## config.mk

```make
export PLATFORM = asap7
export DESIGN_NAME = multi_pattern_detector
export DESIGN_NICKNAME = d
export VERILOG_FILES = /design/src/rtl/multi_pattern_detector_pkg.sv /design/src/rtl/multi_pattern_detector_pattern_channel.sv /design/src/rtl/multi_pattern_detector.sv
export SDC_FILE = /design/constraint.sdc
export NUM_CORES = 1
export LEC_CHECK = 0
export BUFFER_PORTS_ARGS = -buffer_cell BUFx3_ASAP7_75t_R
export CAP_MARGIN = 0
export CORE_ASPECT_RATIO = 1.1
export CORE_UTILIZATION = 55
export CORNER = TC
export DETAILED_ROUTE_END_ITERATION = 7
export PLACE_DENSITY = 0.82
export SYNTH_ARGS = -nofsm -noshare
export SYNTH_HDL_FRONTEND = slang
export SYNTH_SLANG_ARGS = --single-unit
```

## constraint.sdc

```tcl
# times in ps, capacitances in fF
create_clock -name clk -period 820 [get_ports clk]
set_input_delay 0 -clock clk [delete_from_list [all_inputs] [get_ports clk]]
set_output_delay 0 -clock clk [all_outputs]
set_load 10 [all_outputs]
```

## src/rtl/multi_pattern_detector_pkg.sv

```systemverilog
// Shared helpers for the multi-channel serial pattern detector.
package multi_pattern_detector_pkg;

  // Width needed to hold a pattern length in the range 0..maxlen.
  function automatic int calc_lenw(input int maxlen);
    return $clog2(maxlen + 1);
  endfunction

  // A channel is only armed when its length is within 1..maxlen.
  function automatic logic len_ok(input int len, input int maxlen);
    return (len >= 1) && (len <= maxlen);
  endfunction

  // Low bit index of channel idx inside a flattened per-channel bus.
  function automatic int slice_lo(input int idx, input int width);
    return idx * width;
  endfunction

endpackage

```

## src/rtl/multi_pattern_detector_pattern_channel.sv

```systemverilog
// One detector channel: window compare against the latched pattern,
// fill counter (fresh bits seen), registered match pulse and a
// saturating hit counter.
module pattern_channel
  import multi_pattern_detector_pkg::*;
#(
  parameter  int MAXLEN = 8,
  parameter  int CNTW   = 8,
  localparam int LENW   = calc_lenw(MAXLEN)
) (
  input  logic              clk,
  input  logic              reset,
  input  logic              restart,
  input  logic              bit_valid,
  input  logic              overlap,
  input  logic [MAXLEN-1:0] hist_next,
  input  logic              en,
  input  logic [LENW-1:0]   len,
  input  logic [MAXLEN-1:0] pat,
  input  logic              clr_cnt,
  output logic              match,
  output logic [CNTW-1:0]   hit_cnt
);

  logic [LENW-1:0]   fill_q;
  logic [LENW-1:0]   fill_d;
  logic [LENW:0]     fill_inc;
  logic [MAXLEN-1:0] window;
  logic [MAXLEN-1:0] mask;
  logic              len_good;
  logic              full;
  logic              equal;
  logic              hit;
  logic              match_q;
  logic [CNTW-1:0]   cnt_q;

  // Window/pattern compare and fill-counter next state for the incoming bit.
  always_comb begin
    window   = '0;
    mask     = '0;
    len_good = len_ok(int'(len), MAXLEN);
    if (len_good) begin
      // Newest bit sits at the MSB, so the top len bits shifted down
      // leave the oldest bit of the window at bit 0, aligned with pat[0].
      window = hist_next >> (MAXLEN - int'(len));
    end
    for (int k = 0; k < MAXLEN; k++) begin
      mask[k] = (k < int'(len));
    end
    equal    = (((window ^ pat) & mask) == '0);
    fill_inc = {1'b0, fill_q} + 1'b1;
    full     = (fill_inc >= {1'b0, len});
    hit      = bit_valid & en & len_good & full & equal;
    fill_d   = fill_q;
    if (bit_valid) begin
      if (hit && !overlap) begin
        fill_d = '0;
      end else if (fill_q < len) begin
        fill_d = fill_q + 1'b1;
      end
    end
  end

  // Fill counter and one-cycle match register; a config reload restarts both.
  always_ff @(posedge clk) begin
    if (reset || restart) begin
      fill_q  <= '0;
      match_q <= 1'b0;
    end else begin
      fill_q  <= fill_d;
      match_q <= hit;
    end
  end

  // Saturating hit counter; clear has priority over a coincident hit.
  always_ff @(posedge clk) begin
    if (reset || clr_cnt) begin
      cnt_q <= '0;
    end else if (hit && (cnt_q != '1)) begin
      cnt_q <= cnt_q + 1'b1;
    end
  end

  assign match   = match_q;
  assign hit_cnt = cnt_q;

endmodule

```

## src/rtl/multi_pattern_detector.sv

```systemverilog
// Serial multi-pattern detector: a shared bit history feeds NPAT
// independently configured channels. Stream qualifier: a bit is
// consumed on a rising edge only when in_valid=1 (no back-pressure);
// a cfg_load in the same cycle discards that bit.
module multi_pattern_detector
  import multi_pattern_detector_pkg::*;
#(
  parameter  int NPAT   = 2,
  parameter  int MAXLEN = 8,
  parameter  int CNTW   = 8,
  localparam int LENW   = calc_lenw(MAXLEN)
) (
  input  logic                   clk,
  input  logic                   reset,
  input  logic                   in_valid,
  input  logic                   in,
  input  logic                   overlap,
  input  logic                   cfg_load,
  input  logic [NPAT-1:0]        cfg_en,
  input  logic [NPAT*LENW-1:0]   cfg_len,
  input  logic [NPAT*MAXLEN-1:0] cfg_pat,
  input  logic                   clr_cnt,
  output logic [NPAT-1:0]        match,
  output logic                   z,
  output logic [NPAT*CNTW-1:0]   hit_cnt
);

  // Only the upper MAXLEN-1 history bits survive to the next compare,
  // so the register is one bit shorter than the window.
  logic [MAXLEN-2:0]      hist_q;
  logic [MAXLEN-1:0]      hist_next;
  logic                   bit_valid;
  logic [NPAT-1:0]        en_q;
  logic [NPAT*LENW-1:0]   len_q;
  logic [NPAT*MAXLEN-1:0] pat_q;

  assign bit_valid = in_valid & ~cfg_load;
  assign hist_next = {in, hist_q};

  // Shared history shift register, newest bit entering at the top.
  always_ff @(posedge clk) begin
    if (reset || cfg_load) begin
      hist_q <= '0;
    end else if (in_valid) begin
      hist_q <= hist_next[MAXLEN-1:1];
    end
  end

  // Configuration latch; all channels stay disabled until the first load.
  always_ff @(posedge clk) begin
    if (reset) begin
      en_q  <= '0;
      len_q <= '0;
      pat_q <= '0;
    end else if (cfg_load) begin
      en_q  <= cfg_en;
      len_q <= cfg_len;
      pat_q <= cfg_pat;
    end
  end

  for (genvar g = 0; g < NPAT; g++) begin : g_ch
    pattern_channel #(
      .MAXLEN (MAXLEN),
      .CNTW   (CNTW)
    ) u_ch (
      .clk       (clk),
      .reset     (reset),
      .restart   (cfg_load),
      .bit_valid (bit_valid),
      .overlap   (overlap),
      .hist_next (hist_next),
      .en        (en_q[g]),
      .len       (len_q[slice_lo(g, LENW) +: LENW]),
      .pat       (pat_q[slice_lo(g, MAXLEN) +: MAXLEN]),
      .clr_cnt   (clr_cnt),
      .match     (match[g]),
      .hit_cnt   (hit_cnt[slice_lo(g, CNTW) +: CNTW])
    );
  end

  assign z = |match;

endmodule
```

; Word-level counts from Yosys, hierarchy flattened
; Index checks and enable logic that the tools add are counted.
[word_totals]
wordCells = 82
mem_bits_rw = 0
register_bits = 59
out_inout_bits = 19
memories = 0
rom_bits = 0
latchBits = 0
in_bits = 33
[op_classes]
bitwise = 14
eq_ne = 2
add_sub_neg = 8
reduce_logical = 16
shift = 2
order_cmp = 24
mux = 6
n_div = 0
multipliers = 0
[ops]
columns = operator, count
row1 = 8-bit by 32-bit right shift with 8-bit output, 2
row2 = 3-bit by 4-bit < comparator with 1-bit output (first input constant), 8
row3 = 8-bit by 1-bit adder with 8-bit output (second input constant), 2
row4 = 8-bit AND, 2
row5 = 8-bit zero test, 2
row6 = 1-bit by 4-bit < comparator with 1-bit output (first input constant), 4
row7 = 2-bit by 4-bit < comparator with 1-bit output (first input constant), 4
row8 = 4-bit 2-to-1 mux, 4
row9 = 8-bit 2-to-1 mux, 2
row10 = 8-bit != test (second input constant), 2
row11 = 8-bit bitwise XOR, 2
row12 = 4-bit by 1-bit adder with 5-bit output (second input constant), 2
row13 = 5-bit by 4-bit greater-or-equal comparator with 1-bit output, 2
row14 = 4-bit by 4-bit subtractor with 5-bit output (first input constant), 2
row15 = 1-bit AND, 9
row16 = 4-bit by 1-bit adder with 4-bit output (second input constant), 2
row17 = 4-bit by 1-bit greater-or-equal comparator with 1-bit output (second input constant), 2
row18 = 4-bit less-or-equal comparator (second input constant), 2
row19 = 4-bit < comparator, 2
row20 = 1-bit logical AND, 6
row21 = 2-bit AND reduction, 2
row22 = 2-bit nonzero test, 2
row23 = 1-bit logical OR, 2
row24 = 2-bit OR reduction, 1
row25 = 2 further kinds, 2

; Longest topological paths before layout
; Gate-level depths: netlist (run 1).
[logic_depth]
ltp_word = 10
ltp_mapped = 13
ltp_nobuf = 10

; Modules after synthesis
; From an unflattened synthesis (run 1), not the netlist that was laid out.
[hier_totals]
cells_unflattened = 584
hier_area_um2 = 68.074
[by_module_without_submodules]
columns = mod, instances, cells_each, seq_area_each_um2, area_per_inst_um2
row1 = pattern_channel, 2, 205, 3.791, 22.818
row2 = multi_pattern_detector, 1, 174, 9.623, 22.439

; Worst setup path before layout (run 1)
; No wires, ideal clock.
[synth_path]
path_type = flip-flop to flip-flop
start = reg len_q[7]
end = reg g_ch[1].u_ch.cnt_q[7]
path_slack_ps = 416.6
setup_ps = 21.0
path_buffers = 2
arrival_time_ps = 382.5
path_stages_with_launch = 11
t_required_ps = 799.0
period_less_slack_ps = 403.4
cell_sequence = DFFHQNx1 -> INVx1 -> BUFx2 -> OR3x1 -> OA211x2 -> AO221x1 -> OR5x1 -> OR2x2 -> BUFx4f -> OR3x1 -> AOI21x1
[synth_via]
elab_chain_len = 8
elab_cells_between_ends = 22
classes_between = add/sub (1) / order compare (11) / shift (1) / mux (1) / bitwise (5) / reduce/logical (3)
[synth_rtl]
columns = element, line_no
row1 = start: declaration, multi_pattern_detector.sv:34  ; logic [NPAT*LENW-1:0] len_q;
row2 = start signal: assignment, multi_pattern_detector.sv:57  ; len_q <= cfg_len;
row3 = "4-bit by 4-bit subtractor with 5-bit output, or another cell as far along", multi_pattern_detector_pattern_channel.sv:45  ; window = hist_next >> (MAXLEN - int'(len));
row4 = 8-bit by 32-bit right shift with 8-bit output / 1-bit logical AND (equally long branches), "multi_pattern_detector_pattern_channel.sv:45, multi_pattern_detector_pkg.sv:11"
row5 = 8-bit 2-to-1 mux, multi_pattern_detector_pattern_channel.sv:42  ; if (len_good) begin
row6 = 8-bit bitwise XOR, multi_pattern_detector_pattern_channel.sv:50  ; equal = (((window ^ pat) & mask) == '0);
row7 = 8-bit AND, multi_pattern_detector_pattern_channel.sv:50
row8 = 8-bit zero test, multi_pattern_detector_pattern_channel.sv:50
row9 = 1-bit AND (*), multi_pattern_detector_pattern_channel.sv:53  ; hit = bit_valid & en & len_good & full & equal;
row10 = 1-bit logical AND (*), multi_pattern_detector_pattern_channel.sv:79  ; end else if (hit && (cnt_q != '1)) begin
row11 = end signal: assignment, multi_pattern_detector_pattern_channel.sv:80  ; cnt_q <= cnt_q + 1'b1;
row12 = end: declaration, multi_pattern_detector_pattern_channel.sv:35  ; logic [CNTW-1:0] cnt_q;
; Every way passes the cells marked *; elsewhere a longest branch is shown, timed or not.
; A chain may end at the register's enable or synchronous reset.

; Worst setup path in the final report (run 1)
[layout_path]
start = reg len_q[7]
end = reg g_ch[1].u_ch.fill_q[1]
[layout_via]
elab_chain_len = 10
elab_cells_between_ends = 26
classes_between = add/sub (1) / order compare (12) / shift (1) / mux (2) / bitwise (5) / reduce/logical (5)
[layout_rtl]
columns = element, line_no
row1 = "4-bit by 4-bit subtractor with 5-bit output, or another cell as far along", multi_pattern_detector_pattern_channel.sv:45
row2 = 8-bit by 32-bit right shift with 8-bit output / 1-bit logical AND (equally long branches), "multi_pattern_detector_pattern_channel.sv:45, multi_pattern_detector_pkg.sv:11"
row3 = 8-bit 2-to-1 mux, multi_pattern_detector_pattern_channel.sv:42
row4 = 8-bit bitwise XOR, multi_pattern_detector_pattern_channel.sv:50
row5 = 8-bit AND, multi_pattern_detector_pattern_channel.sv:50
row6 = 8-bit zero test, multi_pattern_detector_pattern_channel.sv:50
row7 = 1-bit AND, multi_pattern_detector_pattern_channel.sv:53
row8 = 1-bit logical AND, multi_pattern_detector_pattern_channel.sv:56  ; if (hit && !overlap) begin
row9 = 2-bit nonzero test (no line), n/a
row10 = 2-bit AND reduction (no line), n/a
row11 = end signal: assignment, multi_pattern_detector_pattern_channel.sv:70  ; fill_q <= fill_d;
row12 = end: declaration, multi_pattern_detector_pattern_channel.sv:25  ; logic [LENW-1:0] fill_q;
; Several ways; a longest one is shown, not always the timed one.

==> results.ini, run 1 <==
[status]
outcome = complete, no violations

[floorplan]
start_util_pct = 56.4
dieArea_um2 = 163
core-area_um2 = 113
rows = 41
die_height_um = 13.3
io_pins = 52
die_w_um = 12.3

[logic_synthesis]
yosysSeqAreaShare_pct = 27.0
yosys_register_bits = 59
syn_area_um2 = 63.7
avgSynthCellArea_um2 = 0.121
synth_top_area_cell = DFFHQNx1
synth_top_flop_cell = DFFHQNx1
synth_cell_types = 41
syn_inst = 526
synth.area.top_cells = DFFHQNx1 27%, OA211x2 11%, NAND2x1 7.0%, INVx1 3.6%, OR3x1 3.6%
yosysWarnings = 1
synth.top_cell.area_share_pct = 27.0
synth_fp_nets = 560
async_reset_ff_share_pct = 0

[detailed_routing]
drt-initial-drc-count = 135
vias = 5220
drt_first_pass_iters = 4
drc = 0
m3_length_um = 672
routed_wl_um = 1340
wl_per_cell_um = 1.86
drt.antenna.violating_nets = 0
wl_m2_um = 502
viasPerCell = 7.28
dr_wl_m4_um = 141

[worst_setup_path]
r2r-start = len_q[7]
crit_start = len_q[7]
ff2ff_setup_slack_ps = 305
start_kind = flop
reg2reg_to = g_ch[1].u_ch.fill_q[1]
cp-end-kind = flop
cp.required_ps = 878
r2r_cells = 9
critical_path_class = reg2reg
crit_arrival_ps = 573
cp_max_fo = 15

[grt]
grt_pass1_wl_um = 2150
grt_pass1_vias = 4659
grt_use_total_pct = 9.87
gr-total-overflow = 0
grt_max_degree = 55

[timing]
min_period_ps = 515
rsz0062_at_grt = no
final.period_utilization_pct = 62.8
worst_slack_ps = 305
slew_headroom_pct = 28.8
setup_tns_ps = 0
finalHoldViolations = 0
max_freq_ghz = 1.94
slew_viol_final = 0
hold_slack_ps = 1.98
clock_skew_ps = 4.58
setup_viol = 0
worst_pin_slew_ps = 228

[clocking]
cts_buffers = 9
cts.sinks = 59
postCtsSetupBuffers = 0
cts-htree-levels = 3
clock_path_buffers = 2
clkTransAtPathRegs_ps = 21
cts-root-buf = BUFx4
cts_tree = done
clkLatencyLatePin_ps = 62

[hold_path]
holdPathEnd = pat_q[13]
min_path_cells = 4
hp-class = in2reg
min_from = cfg_pat[13]

[placed_design]
dpl.hpwl_um = 916
gp_congestion = 0.557
numPlacedInstances = 619
place_ws_ps = 315
port_buffers = 51

[pwr]
power_leakage_nw = 65.3
ir_worst_vdd_v = 0.00120
powerDensity_mw_per_mm2 = 2950

[final_layout]
num-fill-cells = 526
area_delta_synth_final_pct = 17.5
drive_gt1_share_pct = 46.5
final_common_cell = BUFx2
layoutNonFillerInstCount = 717
antennaDiodeCount = 0
layout_common_cells = 85 x BUFx2, 61 x OA211x2, 59 x DFFHQNx1
final_nets = 664

[job]
cap_violations = 0

-- sequential cells by signal, summed over array words and instances, names as in the netlist --
register           flops
g_ch.u_ch.fill_q       8
g_ch.u_ch.hit_cnt     16
len_q                  8
en_q                   2
pat_q                 16
hist_q                 7
g_ch.u_ch.match        2
-- repair_timing --
item                      4_1_cts  5_1_grt
hold endpoints to repair       48       15
resized for setup               0        0
hold buffers                   67       15
-- cells by family (layout without fill, tap and decap cells) --
kind of cell / count (synthesis) / in the layout / synth area share, %
xor gates and xnor gates: 18 / 18 / 4.58
buffers and inverters: 93 / 202 / 9.06
AOI/OAI and AO/OA: 162 / 162 / 30.7
DFF: 59 / 59 / 27.0
and+or+nand+nor: 189 / 189 / 27.5
adders and majority gates: 5 / 5 / 1.14
-- routing by layer --
metal  global-route usage, %  up-vias  part of all wire, %
M6                         0        0                    0
M2                      23.2     2792                   38
M3                      19.5      324                   50
M5                      2.41        0                  1.5
M7                         0        -                    0
M1                         -     2075                    -
M4                      3.02       29                   11
-- metrics by stage --
step | utilization (%) | total power [W] | cell area (um^2)
after floorplan | - | 0.000143 | 63.7
after global placement | 59.4 | 0.000147 | 67.2
after detailed placement | 59.4 | 0.000148 | 67.2
after CTS | 65.3 | 0.000218 | 73.8
after global routing | 66.3 | 0.000226 | 74.9
final | 66.3 | 0.000221 | 74.9
-- area by class of cell --
cell class	instances	area, um^2	area share [%]
inverter	53	2.35	3.13
timing repair buffer	133	10.4	13.9
clock buffer	16	1.78	2.37
multi-input combinational	374	40.8	54.4
tap	82	2.39	3.19
sequential	59	17.2	23.0
-- critical path: stages (launching register included) --
cell      delay (ps)
DFFHQNx1         102
INVx1             88
AND4x1            51
OAI21x1           15
OA211x2           49
AO221x1           31
OR5x1             54
OR2x2             49
OR3x1             45
AND4x1            23
-- report_power, final --
| part | internal, W | switching [W] | total [W] |
|---|---|---|---|
| Clock | 0.0000378 | 0.0000306 | 0.0000684 |
| Sequential | 0.0000881 | 0.00000799 | 0.0000961 |
| Combinational | 0.0000311 | 0.0000250 | 0.0000562 |
| Total | 0.000157 | 0.0000636 | 0.000221 |
-- synthesized netlist by cell type, types with 3 or more instances --
master	instances
XNOR2x2	11
BUFx2	28
INVx1	52
NAND2x1	51
AO21x1	22
NOR2x1	17
OR3x1	26
AND4x1	13
DFFHQNx1	59
AO211x2	3
AND2x2	18
OA211x2	61
AO221x1	6
OR5x1	3
BUFx3	3
AO22x1	6
OR4x1	15
BUFx6f	3
AOI21x1	13
OR2x2	20
AND3x1	19
AOI211x1	9
OAI21x1	16
XOR2x2	5
NOR3x1	4
BUFx4f	6
OA21x2	17
MAJx2	4
-- worst max path at each step --
stage                                          to  slack (ps)  cells past startpoint
after floorplan           g_ch[1].u_ch.hit_cnt[7]         417                     10
after global placement    g_ch[1].u_ch.hit_cnt[7]         327                      9
after detailed placement   g_ch[1].u_ch.fill_q[1]         315                      9
after CTS                  g_ch[1].u_ch.fill_q[1]         311                      9
after global routing       g_ch[1].u_ch.fill_q[1]         293                      9
final                      g_ch[1].u_ch.fill_q[1]         305                      9
(Power assumes the default switching activity.)
==> inputs of run 2 (changes only) <==
--- a/config.mk
+++ b/config.mk
@@ -8,10 +8,10 @@
 export BUFFER_PORTS_ARGS = -buffer_cell BUFx3_ASAP7_75t_R
 export CAP_MARGIN = 0
 export CORE_ASPECT_RATIO = 1.1
-export CORE_UTILIZATION = 55
+export CORE_UTILIZATION = 54
 export CORNER = TC
 export DETAILED_ROUTE_END_ITERATION = 7
-export PLACE_DENSITY = 0.82
+export PLACE_DENSITY = 0.84
 export SYNTH_ARGS = -nofsm -noshare
 export SYNTH_HDL_FRONTEND = slang
 export SYNTH_SLANG_ARGS = --single-unit
==> constraint.sdc (replaced) <==
# times in ps, capacitances in fF
create_clock -name clk -period 463 [get_ports clk]
set_input_delay 0 -clock clk [delete_from_list [all_inputs] [get_ports clk]]
set_output_delay 0 -clock clk [all_outputs]
set_load 10 [all_outputs]
==> results.ini, run 2 (synthesized netlist as in run 1, its figures left out) <==
[status]
outcome = complete, no violations

[floorplan]
start_util_pct = 55.8  ; -0.59 points
io_pins = 52  ; unchanged
dieArea_um2 = 166  ; +1.6%
die_height_um = 13.4  ; +0.79%
die_w_um = 12.4  ; +0.77%
core-area_um2 = 114  ; +1.1%
rows = 41  ; unchanged

[final_layout]
layout_common_cells = 72 x BUFx2, 67 x BUFx3, 61 x OA211x2, 59 x DFFHQNx1, 51 x NAND2x1
antennaDiodeCount = 0  ; unchanged
final_common_cell = BUFx2
final_area_um2 = 75.3  ; +0.53%
drive_gt1_share_pct = 46.9  ; +0.49 points
layoutNonFillerInstCount = 721  ; +0.56%
num-fill-cells = 549  ; +4.4%
finalCoreUtilization_pct = 66.0  ; -0.35 points
final_nets = 668  ; +0.60%
area_delta_synth_final_pct = 18.2

[clocking]
cts-htree-levels = 3  ; unchanged
clkTransAtPathRegs_ps = 21  ; about the same
cts.sinks = 59  ; unchanged
cts_tree = done
cts-root-buf = BUFx4
cts_buffers = 9  ; unchanged
clock_path_buffers = 2  ; unchanged
clkLatencyLatePin_ps = 61  ; about the same

[timing]
slew_viol_final = 0  ; unchanged
min_period_ps = 455  ; -59.8 ps
setup_viol = 0  ; unchanged
final.period_utilization_pct = 98.3  ; +36 points
hold_slack_ps = 1.30  ; -0.683 ps
worst_pin_slew_ps = 159  ; -68.5 ps
slew_headroom_pct = 50.2  ; +21 points
finalHoldViolations = 0  ; unchanged
clock_skew_ps = 4.32  ; -0.261 ps
setup_tns_ps = 0  ; unchanged
max_freq_ghz = 2.20  ; +13%
rsz0062_at_grt = no

[placed_design]
port_buffers = 51  ; unchanged
numPlacedInstances = 635  ; +2.6%
place_area_um2 = 68.6  ; +2.1%
gp_congestion = 0.565  ; +1.6%
dpl.hpwl_um = 951  ; +3.9%

[detailed_routing]
drt-initial-drc-count = 153  ; +13%
drt_first_pass_iters = 4  ; unchanged
dr_wl_m4_um = 148  ; +5.0%
wl_per_cell_um = 1.86  ; -0.26%
m3_length_um = 691  ; +2.8%
wl_m2_um = 487  ; -3.0%
viasPerCell = 7.22  ; -0.76%
vias = 5209  ; -0.21%
top_layer = M5
routed_wl_um = 1340  ; +0.30%
drt.antenna.violating_nets = 0  ; unchanged
drc = 0  ; unchanged

[job]
cap_violations = 0  ; unchanged

[grt]
grt_max_degree = 54  ; -1.8%
grt_pass1_vias = 4817  ; +3.4%
grt_use_total_pct = 9.86  ; -0.017 points
gr-total-overflow = 0  ; unchanged
grt_pass1_wl_um = 2190  ; +1.4%

[worst_setup_path]
cp.required_ps = 518  ; -359 ps
max_stage_delay_ps = 80  ; -23 ps
critical_path_class = reg2reg
cp-end-kind = flop
critPathSlowestCell = DFFHQNx1
r2r_cells = 10  ; +1
path_cells = BUFx3 -> AND2x2 -> AO21x1 -> OA21x2 -> OA211x2 -> AO221x1 -> OR5x1 -> OR2x2 -> OR3x1 -> AND4x1
cp_max_fo = 19  ; +4
crit_arrival_ps = 511  ; -62 ps
ff2ff_setup_slack_ps = 8  ; -297 ps
start_kind = flop

[hold_path]
min_path_cells = 4  ; unchanged
hp-class = in2reg

[pwr]
ir_worst_vdd_v = 0.00185  ; +54%
power_leakage_nw = 66.4  ; +1.7%
powerDensity_mw_per_mm2 = 5090  ; +73%

-- run 2: worst max-delay path: cells and delay by family, from the launching register on --
kind	cells	cell delay [ps]
AND/OR/NAND/NOR	5	205
flip-flops	1	80
AO/OA/AOI/OAI	4	110
buffers and inverters	1	48
-- run 2: per-stage QoR --
step                total power, W  setup WS (ps)
floorplan                 0.000252           59.6
global placement          0.000264           19.3
detailed placement        0.000265           9.08
CTS                       0.000381           7.33
global route              0.000393          0.140
finish                    0.000383           7.76
-- run 2: final timing paths --
check / from / end
worst max-delay path: len_q[5] / g_ch[1].u_ch.fill_q[1]
worst max register to register: len_q[5] / g_ch[1].u_ch.fill_q[1]
worst min register to register: g_ch[1].u_ch.hit_cnt[7] / g_ch[1].u_ch.hit_cnt[7]
worst min-delay path: cfg_pat[12] / pat_q[12]
-- run 2: where the power goes --
part	leakage (nW)	internal, W	switching, W
sequential	13.2	0.000156	0.00000735
combinational	51.3	0.0000562	0.0000516
clock	1.94	0.0000550	0.0000573
-- run 2: timing repair --
item	4_1_cts	5_1_grt
setup buffers	0	0
setup endpoints to repair	0	5
endpoints found under the hold margin	48	6
resized for setup	0	1
hold buffers	64	6
-- run 2: layout make-up --
type	count	area, um^2	area share (%)
clock buffer	13	1.39	1.84
clock inverter	3	0.248	0.329
inverter	53	2.36	3.14
multi-input combinational	374	40.8	54.1
sequential	59	17.2	22.8
tap	82	2.39	3.18
timing repair buffer	137	11.0	14.6
-- run 2: metal layers --
metal	up-vias	GRT usage, %
M5	0	1.64
M7	-	0
M3	313	20.9
M1	2084	-
M6	0	0
M4	21	2.83
M2	2791	22.3
==> inputs of run 3 (changes only) <==
--- a/config.mk
+++ b/config.mk
@@ -8,10 +8,10 @@
 export BUFFER_PORTS_ARGS = -buffer_cell BUFx3_ASAP7_75t_R
 export CAP_MARGIN = 0
 export CORE_ASPECT_RATIO = 1.1
-export CORE_UTILIZATION = 54
+export CORE_UTILIZATION = 55
 export CORNER = TC
 export DETAILED_ROUTE_END_ITERATION = 7
-export PLACE_DENSITY = 0.84
+export PLACE_DENSITY = 0.82
 export SYNTH_ARGS = -nofsm -noshare
 export SYNTH_HDL_FRONTEND = slang
 export SYNTH_SLANG_ARGS = --single-unit
==> constraint.sdc (replaced) <==
# times in ps, capacitances in fF
create_clock -name clk -period 525 [get_ports clk]
set_input_delay 0 -clock clk [delete_from_list [all_inputs] [get_ports clk]]
set_output_delay 0 -clock clk [all_outputs]
set_load 10 [all_outputs]
==> results.ini, run 3 (synthesized netlist as in run 1, its figures left out) <==
[grt]
grt_use_total_pct = 10.4  ; +0.52 points
grt_pass1_vias = 4833  ; +0.33%
grt_pass1_wl_um = 2250  ; +3.0%
gr-total-overflow = 0  ; unchanged
grt_max_degree = 54  ; unchanged

[timing]
rsz0062_at_grt = no
worst_slack_ps = 60.6  ; +52.8 ps
setup_tns_ps = 0  ; unchanged
finalHoldViolations = 0  ; unchanged
hold_slack_ps = 2.80  ; +1.50 ps
setup_viol = 0  ; unchanged
worst_pin_slew_ps = 161  ; +1.74 ps
slew_viol_final = 0  ; unchanged
slew_headroom_pct = 49.7  ; -0.54 points
max_freq_ghz = 2.15  ; -2.0%
min_period_ps = 464  ; +9.19 ps
final.period_utilization_pct = 88.5  ; -9.9 points
clock_skew_ps = 4.37  ; +0.0468 ps

[pwr]
ir_worst_vdd_v = 0.00206  ; +11%
power_leakage_nw = 67.9  ; +2.2%
p_clk_share_pct = 34.9  ; +5.6 points
p_int_w = 0.000265  ; -0.91%
swShare_pct = 28.4  ; -1.9 points
p_switching_w = 0.000105  ; -9.7%
p_total_w = 0.000370  ; -3.6%
powerDensity_mw_per_mm2 = 4830  ; -5.1%
seqPwrFrac_pct = 39.2  ; -3.4 points
combPwrFrac_pct = 25.9  ; -2.2 points

[worst_setup_path]
cp-end-kind = flop
cp_top_family = simple AND/OR/NAND/NOR gates
start_kind = flop
critPathSlowestCell = DFFHQNx1
max_stage_delay_ps = 105  ; +25 ps
crit_arrival_ps = 524  ; +13 ps
cp.required_ps = 584  ; +66 ps
path_cells = AND2x2 -> AO22x1 -> AO32x1 -> XNOR2x2 -> AO221x1 -> OR5x1 -> OR2x2 -> OR3x1 -> AND4x1
critical_path_class = reg2reg
cp_max_fo = 16  ; -3
cp.buffers_inverters = 0  ; -1

[clocking]
clkLatencyLatePin_ps = 64  ; +2 ps
cts.sinks = 59  ; unchanged
cts_tree = done
clock_path_buffers = 2  ; unchanged
postCtsSetupBuffers = 0  ; unchanged
cts_buffers = 9  ; unchanged
cts-htree-levels = 3  ; unchanged
cts-root-buf = BUFx4
clkTransAtPathRegs_ps = 21  ; about the same

[floorplan]
rows = 41  ; unchanged
core-area_um2 = 113  ; -1.0%
die_height_um = 13.3  ; -0.78%
dieArea_um2 = 163  ; -1.5%
io_pins = 52  ; unchanged
die_w_um = 12.3  ; -0.77%
start_util_pct = 56.4  ; +0.59 points

[detailed_routing]
viasPerCell = 7.33  ; +1.5%
drt.antenna.violating_nets = 0  ; unchanged
wl_per_cell_um = 1.90  ; +2.4%
drt_first_pass_iters = 4  ; unchanged
vias = 5367  ; +3.0%
drc = 0  ; unchanged
drt-initial-drc-count = 129  ; -16%
routed_wl_um = 1390  ; +4.0%

[final_layout]
num-fill-cells = 531  ; -3.3%
layout_common_cells = 88 x BUFx2, 61 x OA211x2, 60 x BUFx3, 59 x DFFHQNx1
drive_gt1_share_pct = 47.7  ; +0.74 points
layoutNonFillerInstCount = 732  ; +1.5%
area_delta_synth_final_pct = 20.1
final_common_cell = BUFx2
final_nets = 679  ; +1.6%
antennaDiodeCount = 0  ; unchanged

[placed_design]
gp_congestion = 0.535  ; -5.4%
place_ws_ps = 69.8  ; +60.7 ps
port_buffers = 51  ; unchanged
numPlacedInstances = 628  ; -1.1%
dpl.hpwl_um = 944  ; -0.73%

[hold_path]
hp-class = in2reg

[job]
cap_violations = 0  ; unchanged

[status]
outcome = complete, no violations

run 3: layer usage:
layer  up-vias  track usage, %  wire length, um
M1        2107               -                -
M2        2887            23.7              509
M3         350            21.5              712
M4          23            3.41              154
M5           0            1.81               17
M6           0               0                0
M7           -               0                0
run 3: path summary, 6_finish.rpt:
check,slack (ps),from,endpoint,depth (start not counted)
worst min register to register,61,g_ch[1].u_ch.hit_cnt[7],g_ch[1].u_ch.hit_cnt[7],1
worst max-delay path,61,len_q[5],g_ch[1].u_ch.fill_q[1],9
worst max register to register,61,len_q[5],g_ch[1].u_ch.fill_q[1],9
worst min-delay path,3,cfg_load,g_ch[1].u_ch.match,5
run 3: power by group through the flow:
stage          clock (W)  combinational (W)  sequential, W
6_report        0.000129          0.0000958       0.000145
3_5_place_dp           0          0.0000827       0.000150
4_1_cts         0.000128          0.0000939       0.000145
5_1_grt         0.000134          0.0000997       0.000145
3_3_place_gp           0          0.0000817       0.000150
2_1_floorplan          0          0.0000759       0.000147
run 3: per-stage QoR:
stage / util [%] / area (um^2)
global route: 67.8 / 76.5
global placement: 60.1 / 67.9
finish: 67.8 / 76.5
detailed placement: 60.1 / 67.9
CTS: 67.5 / 76.3
floorplan: - / 63.7
run 3: final cells by class:
cell class	instances	area, um^2	share of cell area, %
multi-input cells	374	40.8	53.2
well taps	82	2.39	3.12
flip-flops and latches	59	17.2	22.5
inverters	53	2.35	3.07
clock inverters	1	0.0729	0.0952
repair buffers	148	11.7	15.2
clock buffers	15	2.11	2.76
run 3: worst min-delay path, cell delays in order:
cell	delay [ps]
BUFx2	13
BUFx3	18
BUFx2	18
OR2x2	20
NOR2x1	10
run 3: what timing repair did:
item,CTS,global route
hold buffers,84,4
endpoints found under the hold margin,48,4
endpoints found under the setup margin,0,0
gates resized for setup,0,0
